--- src/rtl/overture_io_queue.sv ---
// Buffered CPU I/O port: an output FIFO drained over valid/ready and an input FIFO
// presented first-word fall-through. Optional feature macro: OVERTURE_IOQ_BYPASS_EN.
module overture_io_queue #(
    parameter int DEPTH = 8,
    parameter int WIDTH = 8
) (
    input  logic                     clk,
    input  logic                     rst,
    input  logic                     arch_output_enable,
    input  logic [WIDTH-1:0]         arch_output_value,
    input  logic                     arch_input_enable,
    output logic [WIDTH-1:0]         arch_input_value,
    output logic                     out_valid,
    output logic [WIDTH-1:0]         out_data,
    input  logic                     out_ready,
    input  logic                     in_valid,
    input  logic [WIDTH-1:0]         in_data,
    output logic                     in_ready,
    output logic [$clog2(DEPTH):0]   out_count,
    output logic [$clog2(DEPTH):0]   in_count,
    output logic                     overflow,
    output logic                     underflow
);

    localparam int AW = $clog2(DEPTH);
    localparam int CW = AW + 1;
    localparam logic [CW-1:0] FULL_CNT = CW'(DEPTH);
    localparam logic [CW-1:0] ZERO_CNT = {CW{1'b0}};
    localparam logic [CW-1:0] ONE_CNT  = CW'(1'b1);
    localparam logic [AW-1:0] ZERO_PTR = {AW{1'b0}};
    localparam logic [AW-1:0] ONE_PTR  = AW'(1'b1);

    logic [WIDTH-1:0] out_mem_r [DEPTH];
    logic [WIDTH-1:0] in_mem_r  [DEPTH];

    logic [AW-1:0] out_wr_ptr_r;
    logic [AW-1:0] out_rd_ptr_r;
    logic [CW-1:0] out_count_r;
    logic [AW-1:0] in_wr_ptr_r;
    logic [AW-1:0] in_rd_ptr_r;
    logic [CW-1:0] in_count_r;
    logic          overflow_r;
    logic          underflow_r;

    logic out_full_s;
    logic out_empty_s;
    logic out_push_s;
    logic out_pop_s;
    logic overflow_evt_s;
    logic in_full_s;
    logic in_empty_s;
    logic in_ready_s;
    logic in_push_s;
    logic in_pop_s;
    logic underflow_evt_s;
    logic bypass_avail_s;
    logic bypass_s;

    // Output FIFO handshake decode; a push into a full FIFO survives only alongside a pop.
    always_comb begin
        out_full_s     = (out_count_r == FULL_CNT);
        out_empty_s    = (out_count_r == ZERO_CNT);
        out_pop_s      = ~out_empty_s & out_ready;
        out_push_s     = arch_output_enable & (~out_full_s | out_pop_s);
        overflow_evt_s = arch_output_enable & out_full_s & ~out_pop_s;
    end

    // Input FIFO handshake decode, including the optional empty-FIFO bypass.
    always_comb begin
        in_full_s      = (in_count_r == FULL_CNT);
        in_empty_s     = (in_count_r == ZERO_CNT);
        in_ready_s     = ~in_full_s & ~rst;
`ifdef OVERTURE_IOQ_BYPASS_EN
        bypass_avail_s = in_empty_s & in_valid & ~rst;
`else
        bypass_avail_s = 1'b0;
`endif
        bypass_s        = bypass_avail_s & arch_input_enable;
        in_push_s       = in_valid & in_ready_s & ~bypass_s;
        in_pop_s        = arch_input_enable & ~in_empty_s;
        underflow_evt_s = arch_input_enable & in_empty_s & ~bypass_s;
    end

    // Output FIFO storage; contents are deliberately not reset.
    always_ff @(posedge clk) begin
        if (out_push_s && !rst) begin
            out_mem_r[out_wr_ptr_r] <= arch_output_value;
        end else begin
            out_mem_r[out_wr_ptr_r] <= out_mem_r[out_wr_ptr_r];
        end
    end

    // Input FIFO storage; contents are deliberately not reset.
    always_ff @(posedge clk) begin
        if (in_push_s) begin
            in_mem_r[in_wr_ptr_r] <= in_data;
        end else begin
            in_mem_r[in_wr_ptr_r] <= in_mem_r[in_wr_ptr_r];
        end
    end

    // Output FIFO pointers and occupancy.
    always_ff @(posedge clk) begin
        if (rst) begin
            out_wr_ptr_r <= ZERO_PTR;
            out_rd_ptr_r <= ZERO_PTR;
            out_count_r  <= ZERO_CNT;
        end else begin
            if (out_push_s) begin
                out_wr_ptr_r <= out_wr_ptr_r + ONE_PTR;
            end
            if (out_pop_s) begin
                out_rd_ptr_r <= out_rd_ptr_r + ONE_PTR;
            end
            case ({out_push_s, out_pop_s})
                2'b10:   out_count_r <= out_count_r + ONE_CNT;
                2'b01:   out_count_r <= out_count_r - ONE_CNT;
                default: out_count_r <= out_count_r;
            endcase
        end
    end

    // Input FIFO pointers and occupancy.
    always_ff @(posedge clk) begin
        if (rst) begin
            in_wr_ptr_r <= ZERO_PTR;
            in_rd_ptr_r <= ZERO_PTR;
            in_count_r  <= ZERO_CNT;
        end else begin
            if (in_push_s) begin
                in_wr_ptr_r <= in_wr_ptr_r + ONE_PTR;
            end
            if (in_pop_s) begin
                in_rd_ptr_r <= in_rd_ptr_r + ONE_PTR;
            end
            case ({in_push_s, in_pop_s})
                2'b10:   in_count_r <= in_count_r + ONE_CNT;
                2'b01:   in_count_r <= in_count_r - ONE_CNT;
                default: in_count_r <= in_count_r;
            endcase
        end
    end

    // Sticky error flags, cleared only by reset.
    always_ff @(posedge clk) begin
        if (rst) begin
            overflow_r  <= 1'b0;
            underflow_r <= 1'b0;
        end else begin
            overflow_r  <= overflow_r | overflow_evt_s;
            underflow_r <= underflow_r | underflow_evt_s;
        end
    end

    // Port drive; heads depend on FIFO state (and in_data for bypass), never on the CPU strobe.
    always_comb begin
        out_valid = ~out_empty_s;
        out_count = out_count_r;
        in_count  = in_count_r;
        in_ready  = in_ready_s;
        overflow  = overflow_r;
        underflow = underflow_r;
        if (!out_empty_s) begin
            out_data = out_mem_r[out_rd_ptr_r];
        end else begin
            out_data = {WIDTH{1'b0}};
        end
        if (!in_empty_s) begin
            arch_input_value = in_mem_r[in_rd_ptr_r];
        end else if (bypass_avail_s) begin
            arch_input_value = in_data;
        end else begin
            arch_input_value = {WIDTH{1'b0}};
        end
    end

endmodule
--- config.mk ---
export PLATFORM = ihp-sg13g2
export DESIGN_NAME = overture_io_queue
export DESIGN_NICKNAME = d
export VERILOG_FILES = /design/src/rtl/overture_io_queue.sv
export SDC_FILE = /design/constraint.sdc
export NUM_CORES = 1
export LEC_CHECK = 0
export ABC_AREA = 1
export BUFFER_PORTS_ARGS = -buffer_cell sg13g2_buf_2
export CELL_PAD_IN_SITES_DETAIL_PLACEMENT = 0
export CELL_PAD_IN_SITES_GLOBAL_PLACEMENT = 1
export CORE_MARGIN = 17
export CORE_UTILIZATION = 48
export DETAILED_ROUTE_END_ITERATION = 12
export PLACE_DENSITY_LB_ADDON = 0.1
export SETUP_SLACK_MARGIN = 0.1
export SYNTH_ARGS = -nofsm -noshare
export SYNTH_HDL_FRONTEND = slang
export SYNTH_SLANG_ARGS = --single-unit
export TNS_END_PERCENT = 50
--- constraint.sdc ---
create_clock -name clk -period 1.4 [get_ports clk]
set_clock_uncertainty 0.2 [all_clocks]
set_input_delay 0.28 -clock clk [delete_from_list [all_inputs] [get_ports clk]]
set_output_delay 0.28 -clock clk [all_outputs]
set_load 0.005 [all_outputs]
==> results of run 1 <==
-- worst max path at each step --
stage	startpoint	end	slack (ns)	depth (start not counted)
floorplan	rst	in_mem_r[3][0]	0.09	9
global placement	flop	out_data[5]	-0.01	6
detailed placement	out_ready	out_mem_r[5][1]	-0.03	9
CTS	flop	arch_input_value[6]	-0.33	6
global route	flop	arch_input_value[6]	-0.41	7
finish	flop	arch_input_value[7]	-0.34	8
-- sequential cells by signal (all words and copies together), names as in the netlist, named ones only --
| name | count |
|---|---|
| overflow | 1 |
| in_wr_ptr_r | 3 |
| underflow | 1 |
| out_wr_ptr_r | 3 |
| out_rd_ptr_r | 3 |
| in_mem_r | 64 |
| in_rd_ptr_r | 3 |
| out_mem_r | 64 |
| in_count | 4 |
| out_count | 4 |
-- metrics by stage --
stage / total power [mW] / setup WS (ns) / std cells / hold slack, ns / area [sq um]
4_1_cts: 14.0 / -0.328 / 1192 / -0.0000694 / 18800
3_3_place_gp: 8.79 / -0.00992 / 1092 / 0.0747 / 15700
3_5_place_dp: 8.82 / -0.0297 / 1092 / 0.0783 / 15700
6_report: 14.2 / -0.344 / 1205 / 0.0181 / 19400
5_1_grt: 14.7 / -0.408 / 1205 / 0.00581 / 19400
2_1_floorplan: 8.16 / 0.0926 / 993 / 0.0572 / 14700
-- cell families (layout without fill, tap and decap cells) --
kind of cell | Yosys count | in the layout
AOI/OAI and AO/OA | 283 | 283
xor gates and xnor gates | 3 | 3
buffers and inverters | 131 | 343
DFF | 156 | 156
muxes | 16 | 16
other | 1 | 156
and+or+nand+nor | 248 | 248
-- worst max-delay path, stage by stage, from the launching register on --
cell	delay, ns
dfrbpq_2	0.23
inv_4	0.07
buf_8	0.08
buf_8	0.07
o21ai_1	0.09
o21ai_1	0.10
o21ai_1	0.11
a21oi_1	0.05
buf_2	0.09
-- power breakdown --
group          internal, mW  switching, mW
logic                 0.995           1.15
clock network          3.40           1.52
registers              6.87          0.244
-- area by class of cell --
type	count	area share [%]
sequential	156	39.5
multi-input combinational	550	27.6
timing repair buffer	209	16.6
clock buffer	50	7.79
tie	156	5.83
inverter	80	2.55
clock inverter	4	0.112
-- metal layers --
layer   track usage (%)  vias to the layer above  wire, um  share of wire, %
Metal1                -                     3496         -                 -
Metal2             20.9                     2964     14600                56
Metal3             13.0                      118     10700                41
Metal4            0.184                        0       576               2.2
Metal5                0                        -         0                 0
-- layout by cell type, fill, tap and decap left out, types with 2 or more instances in the layout --
| master | Yosys | routed |
|---|---|---|
| buf_16 | 0 | 26 |
| buf_8 | 4 | 101 |
| xnor2_1 | 3 | 3 |
| inv_4 | 1 | 8 |
| buf_4 | 12 | 9 |
| nor3_1 | 10 | 8 |
| nor2_1 | 43 | 30 |
| dfrbpq_1 | 156 | 146 |
| nand3_1 | 9 | 9 |
| nand2b_1 | 18 | 17 |
| nor2b_2 | 1 | 5 |
| o21ai_1 | 196 | 196 |
| inv_2 | 3 | 9 |
| dfrbpq_2 | 0 | 10 |
| a21oi_1 | 68 | 44 |
| mux2_1 | 16 | 16 |
| a22oi_1 | 17 | 17 |
| inv_1 | 76 | 67 |
| nor3_2 | 1 | 3 |
| dlygate4sd3_1 | 0 | 3 |
| nand4_1 | 2 | 2 |
| a21oi_2 | 2 | 26 |
| buf_2 | 12 | 72 |
| tiehi | 1 | 156 |
| nand2_2 | 13 | 73 |
| nand2_1 | 139 | 79 |
| buf_1 | 23 | 48 |
| nor2_2 | 6 | 19 |
-- repair_timing --
action / 4_1_cts / 5_1_grt
hold buffers: 3 / 0
setup buffers: 43 / 13
pin swaps: 38 / 40
endpoints found under the setup margin: 127 / 168
gates resized for setup: 181 / 90
endpoints found under the hold margin: 4 / 0
==> results.yml, run 1 <==
status:
  outcome: "finished, violations left"
  failed_checks: "fanout limit, setup timing"
hold_path:
  whs_path_depth: 4
  hold_class: "in -> reg"
  min_from: "out_ready"
  hold-path-endpoint: "overflow"
routing:
  vias: 6578
  drtAntennaViolNets: 0
  routed_wl_mm: 25.9
  drtIter0Drc: 255
  routedWlPerCell_um: 21.5
  first_pass_iters: 4
  drt-vias-per-instance: 5.46
  drc_errors: 0
die:
  io_pins: 50
  die_area_sq_mm: 0.0409
  core_sq_mm: 0.0272
  taps: 0
  die_w_um: 202
  start_util_pct: 49.8
  fp-row-count: 43
  chipHeight_um: 202
clock_tree:
  clk_latency_ns: 0.37
  clk_pin_slew_ns: 0.02
  numCtsBuffers: 49
  cts.sink_count: 156
  cts_tree: "built"
  h-tree-depth: 5
  root_buffer: "buf_8"
  cts.path.max_buffers: 3
setup_path:
  reg2reg_to: "out_count[3]"
  reg2reg_slack_ns: -0.12
  endpoint_kind: "output port"
  crit_required_ns: 0.92
  worstPathArrival_ns: 1.26
  worstSetupPathType: "reg -> out"
  worstPathMaxFanout: 6
  crit_path_start_kind: "flop"
  r2r_cells: 14
  reg2reg_from: "out_count[1]"
sta:
  setup_viol: 85
  drv_fanout: 1
  worst_slack_ns: -0.344
  slew_headroom_pct: 89.7
  tns_ns: -7.44
  final_max_slew_viol_count: 0
  hold_viol_final: 0
  rsz0062_at_grt: "true"
  period_share_pct: 125
  fmax_ghz: 0.573
  tightest_slew_ns: 0.259
  finalCriticalPeriod_ns: 1.74
placed_design:
  globalplace.congestion: 0.515
  io_buffers: 49
  hpwl_mm: 17.6
finish:
  area_delta_synth_final_pct: 43.1
  regArea_sq_mm: 0.00766
  n_antenna_cell: 0
  n_fill_cell: 1248
  multi_input_area_sq_mm: 0.00536
  drive_gt1_share_pct: 30.1
  fin_nets: 1224
  post-route-util_pct: 71.3
synthesis:
  synth_top_area_share_pct: 56.3
  syn_area_sq_mm: 0.0136
  yosys.area_share.simple_pct: 14.6
  yosys_warnings: 1
  synth_mux_area_share_pct: 2.14
  yosys.area.top_type: "dfrbpq_1"
  synth-main-ff-cell: "dfrbpq_1"
  synth_comb_area_leader: "compound AO/OA/AOI/OAI gates"
  netlist_top_cells_area: "dfrbpq_1 (56%), o21ai_1 (13%), nand2_1 (7.4%)"
  synth_most_common_cell: "o21ai_1"
  synth_compound_area_share_pct: 19.2
  synth_cell_type_count: 28
  seq_area_frac_synth_pct: 56.3
  syn_inst: 838
  synth_xor_area_share_pct: 0.321
  ys_ff_latch: 156
  avgSynthCellArea_sq_um: 16.2
  yosys-top-cells-count: "o21ai_1 (196), dfrbpq_1 (156), nand2_1 (139), inv_1 (76), a21oi_1 (68)"
power_and_ir_drop:
  leakage_nw: 647
  vdd_ir_drop_max_mv: 7.63
  p_per_area_mw_per_mm2: 731
job:
  cap_viol_max_count: 0
grt:
  grt_max_degree: 17
  globalRouteOverflowTotal: 0
  grt_pass1_wl_mm: 40.1
  grt_pass1_vias: 6616
  antenna_found_initial: 0
  track_usage_pct: 8.29
(Power assumes the default switching activity.)
==> run 2: changes to the inputs <==
--- a/config.mk
+++ b/config.mk
@@ -5,12 +5,11 @@
 export SDC_FILE = /design/constraint.sdc
 export NUM_CORES = 1
 export LEC_CHECK = 0
-export ABC_AREA = 1
 export BUFFER_PORTS_ARGS = -buffer_cell sg13g2_buf_2
 export CELL_PAD_IN_SITES_DETAIL_PLACEMENT = 0
 export CELL_PAD_IN_SITES_GLOBAL_PLACEMENT = 1
 export CORE_MARGIN = 17
-export CORE_UTILIZATION = 48
+export CORE_UTILIZATION = 51
 export DETAILED_ROUTE_END_ITERATION = 12
 export PLACE_DENSITY_LB_ADDON = 0.1
 export SETUP_SLACK_MARGIN = 0.1
==> run 2 against run 1 <==
Effect of this change:
- fmax is 5.1% higher
- setup slack better by 0.085 ns
- via count decreased by 28%
- synthesized cell count shrank 32%
- sequential power shrank 3.2%
- wire length shrank 13%
- die area fell by 3.8%
- power down 8.2%
- the run still ends with fanout limit, setup timing unresolved
- final area fell by 7.4%
==> results.yml, run 2 <==
sta:
  setup_viol: 51
  hold_viol_final: 0
  final_max_slew_viol_count: 0
  worst_slack_ns: -0.259
  period_share_pct: 119
  rsz0062_at_grt: "true"
  whs_ns: 0.0178
  tightest_slew_ns: 0.177
  slew_headroom_pct: 93.0
  finalCriticalPeriod_ns: 1.66
  fmax_ghz: 0.603
  tns_ns: -4.89
  drv_fanout: 1
routing:
  vias: 4739
  drt-vias-per-instance: 5.47
  first_pass_iters: 4
  routedWlPerCell_um: 26.1
  drc_errors: 0
  routed_wl_mm: 22.6
  drtAntennaViolNets: 0
  drtIter0Drc: 272
die:
  start_util_pct: 52.9
  io_pins: 50
  core_sq_mm: 0.0260
  fp-row-count: 42
  die_area_sq_mm: 0.0393
  taps: 0
  die_w_um: 198
  chipHeight_um: 198
placed_design:
  dpl_cell_area_sq_mm: 0.0155
  io_buffers: 49
  place_ws_ns: -0.0357
  globalplace.congestion: 0.483
  hpwl_mm: 15.6
clock_tree:
  cts_tree: "built"
  clk_latency_ns: 0.37
  root_buffer: "buf_8"
  cts.path.max_buffers: 3
  clk_pin_slew_ns: 0.02
  numCtsBuffers: 49
  h-tree-depth: 5
  cts.sink_count: 156
synthesis:
  netlist_top_cells_area: "dfrbpq_1 (56%), mux2_1 (17%), mux4_1 (8.9%)"
  synth_most_common_cell: "dfrbpq_1"
  yosys-top-cells-count: "dfrbpq_1 (156), mux2_1 (131), mux4_1 (32), buf_1 (31), a21oi_1 (26)"
  syn_area_sq_mm: 0.0138
  synth_top_area_share_pct: 55.6
  yosys_warnings: 1
  synth_cell_type_count: 33
  seq_area_frac_synth_pct: 55.6
  synth-main-ff-cell: "dfrbpq_1"
  syn_inst: 570
  yosys.area.top_type: "dfrbpq_1"
  avgSynthCellArea_sq_um: 24.1
  ys_ff_latch: 156
finish:
  mostFrequentLayoutCells: "tiehi (156), dfrbpq_1 (147), mux2_1 (131)"
  layout_commonest_cell: "tiehi"
  fin_nets: 886
  area_delta_synth_final_pct: 30.7
  reg_top3: "in_mem_r: 64 flops, out_mem_r: 64 flops"
  drive_gt1_share_pct: 22.3
  n_antenna_cell: 0
  fin_area_sq_mm: 0.0180
grt:
  antenna_found_initial: 0
  globalRouteOverflowTotal: 0
  grt_max_degree: 17
  grt_pass1_vias: 5282
  track_usage_pct: 7.97
  grt_pass1_wl_mm: 36.1
setup_path:
  worstPathMaxFanout: 8
  worstPathArrival_ns: 1.18
  crit_path_start_kind: "flop"
  worstSetupPathType: "reg -> out"
  r2r_cells: 9
  endpoint_kind: "output port"
  crit_required_ns: 0.92
status:
  outcome: "finished, violations left"
  failed_checks: "fanout limit, setup timing"
hold_path:
  hold_class: "in -> reg"
  whs_path_depth: 3
power_and_ir_drop:
  leakage_nw: 652
  p_per_area_mw_per_mm2: 724
  vdd_ir_drop_max_mv: 5.97
job:
  cap_viol_max_count: 0
-- run 2: cell types whose count changed after synthesis, sizes merged, moves of 17 or more --
| cell | change |
|---|---|
| nand2 | -130 |
| mux2 | +115 |
| a21oi | -43 |
| mux4 | +32 |
| inv | -72 |
| o21ai | -188 |
| a22oi | -17 |
| nor2 | -26 |
-- run 2: layout make-up --
class,count,area [sq um]
Clock buffer,49,1500
Clock inverter,4,21.8
Fill cell,1138,8010
Inverter,8,49.0
Multi-Input combinational cell,338,5420
Sequential cell,156,7660
Tie cell,156,1130
Timing Repair Buffer,155,2190
-- run 2: per-layer routing --
metal	routed length, um	global-route usage (%)	up-vias
Metal5	0	0	-
Metal4	268	0.0788	0
Metal3	9980	13.0	57
Metal2	12400	19.5	2072
Metal1	-	-	2610
-- run 2: metrics by stage --
step	total power, mW	cells	util, %
6_report	13.0	866	69.2
3_3_place_gp	7.94	768	59.5
4_1_cts	13.0	853	67.9
3_5_place_dp	7.97	768	59.5
5_1_grt	13.4	866	69.2
2_1_floorplan	7.66	725	-
-- run 2: power by group --
group          internal [mW]  switching (mW)  total (mW)
Clock                   3.39            1.49        4.89
Combinational          0.763           0.482        1.25
Sequential              6.70           0.188        6.89
-- run 2: cell families after synthesis --
group	share of synthesized area [%]
and+or+nand+nor	8.86
DFF	55.6
buffers and inverters	5.80
muxes	26.1
AOI/OAI and AO/OA	2.74
other	0.0528
xor gates and xnor gates	0.844
-- run 2: timing repair --
item	in CTS	in global routing
hold endpoints to repair	132	0
endpoints found under the setup margin	46	149
gates resized for setup	44	32
setup buffers	12	13
hold buffers	20	0
pin swaps	10	15
-- run 2: path summary, 6_finish.rpt --
path                from               to  slack [ns]
min                  rst  out_wr_ptr_r[2]        0.02
max reg2reg  in_count[2]   in_mem_r[2][7]       -0.06
min reg2reg    underflow        underflow        0.10
max                 flop      out_data[5]       -0.26
-- run 2: worst max-delay path, stage by stage, from the launching register on --
cell and delay (ns):
dfrbpq_2 0.20, buf_16 0.09, buf_1 0.09, mux4_1 0.23
nand2b_1 0.05, a21oi_1 0.07, buf_2 0.08
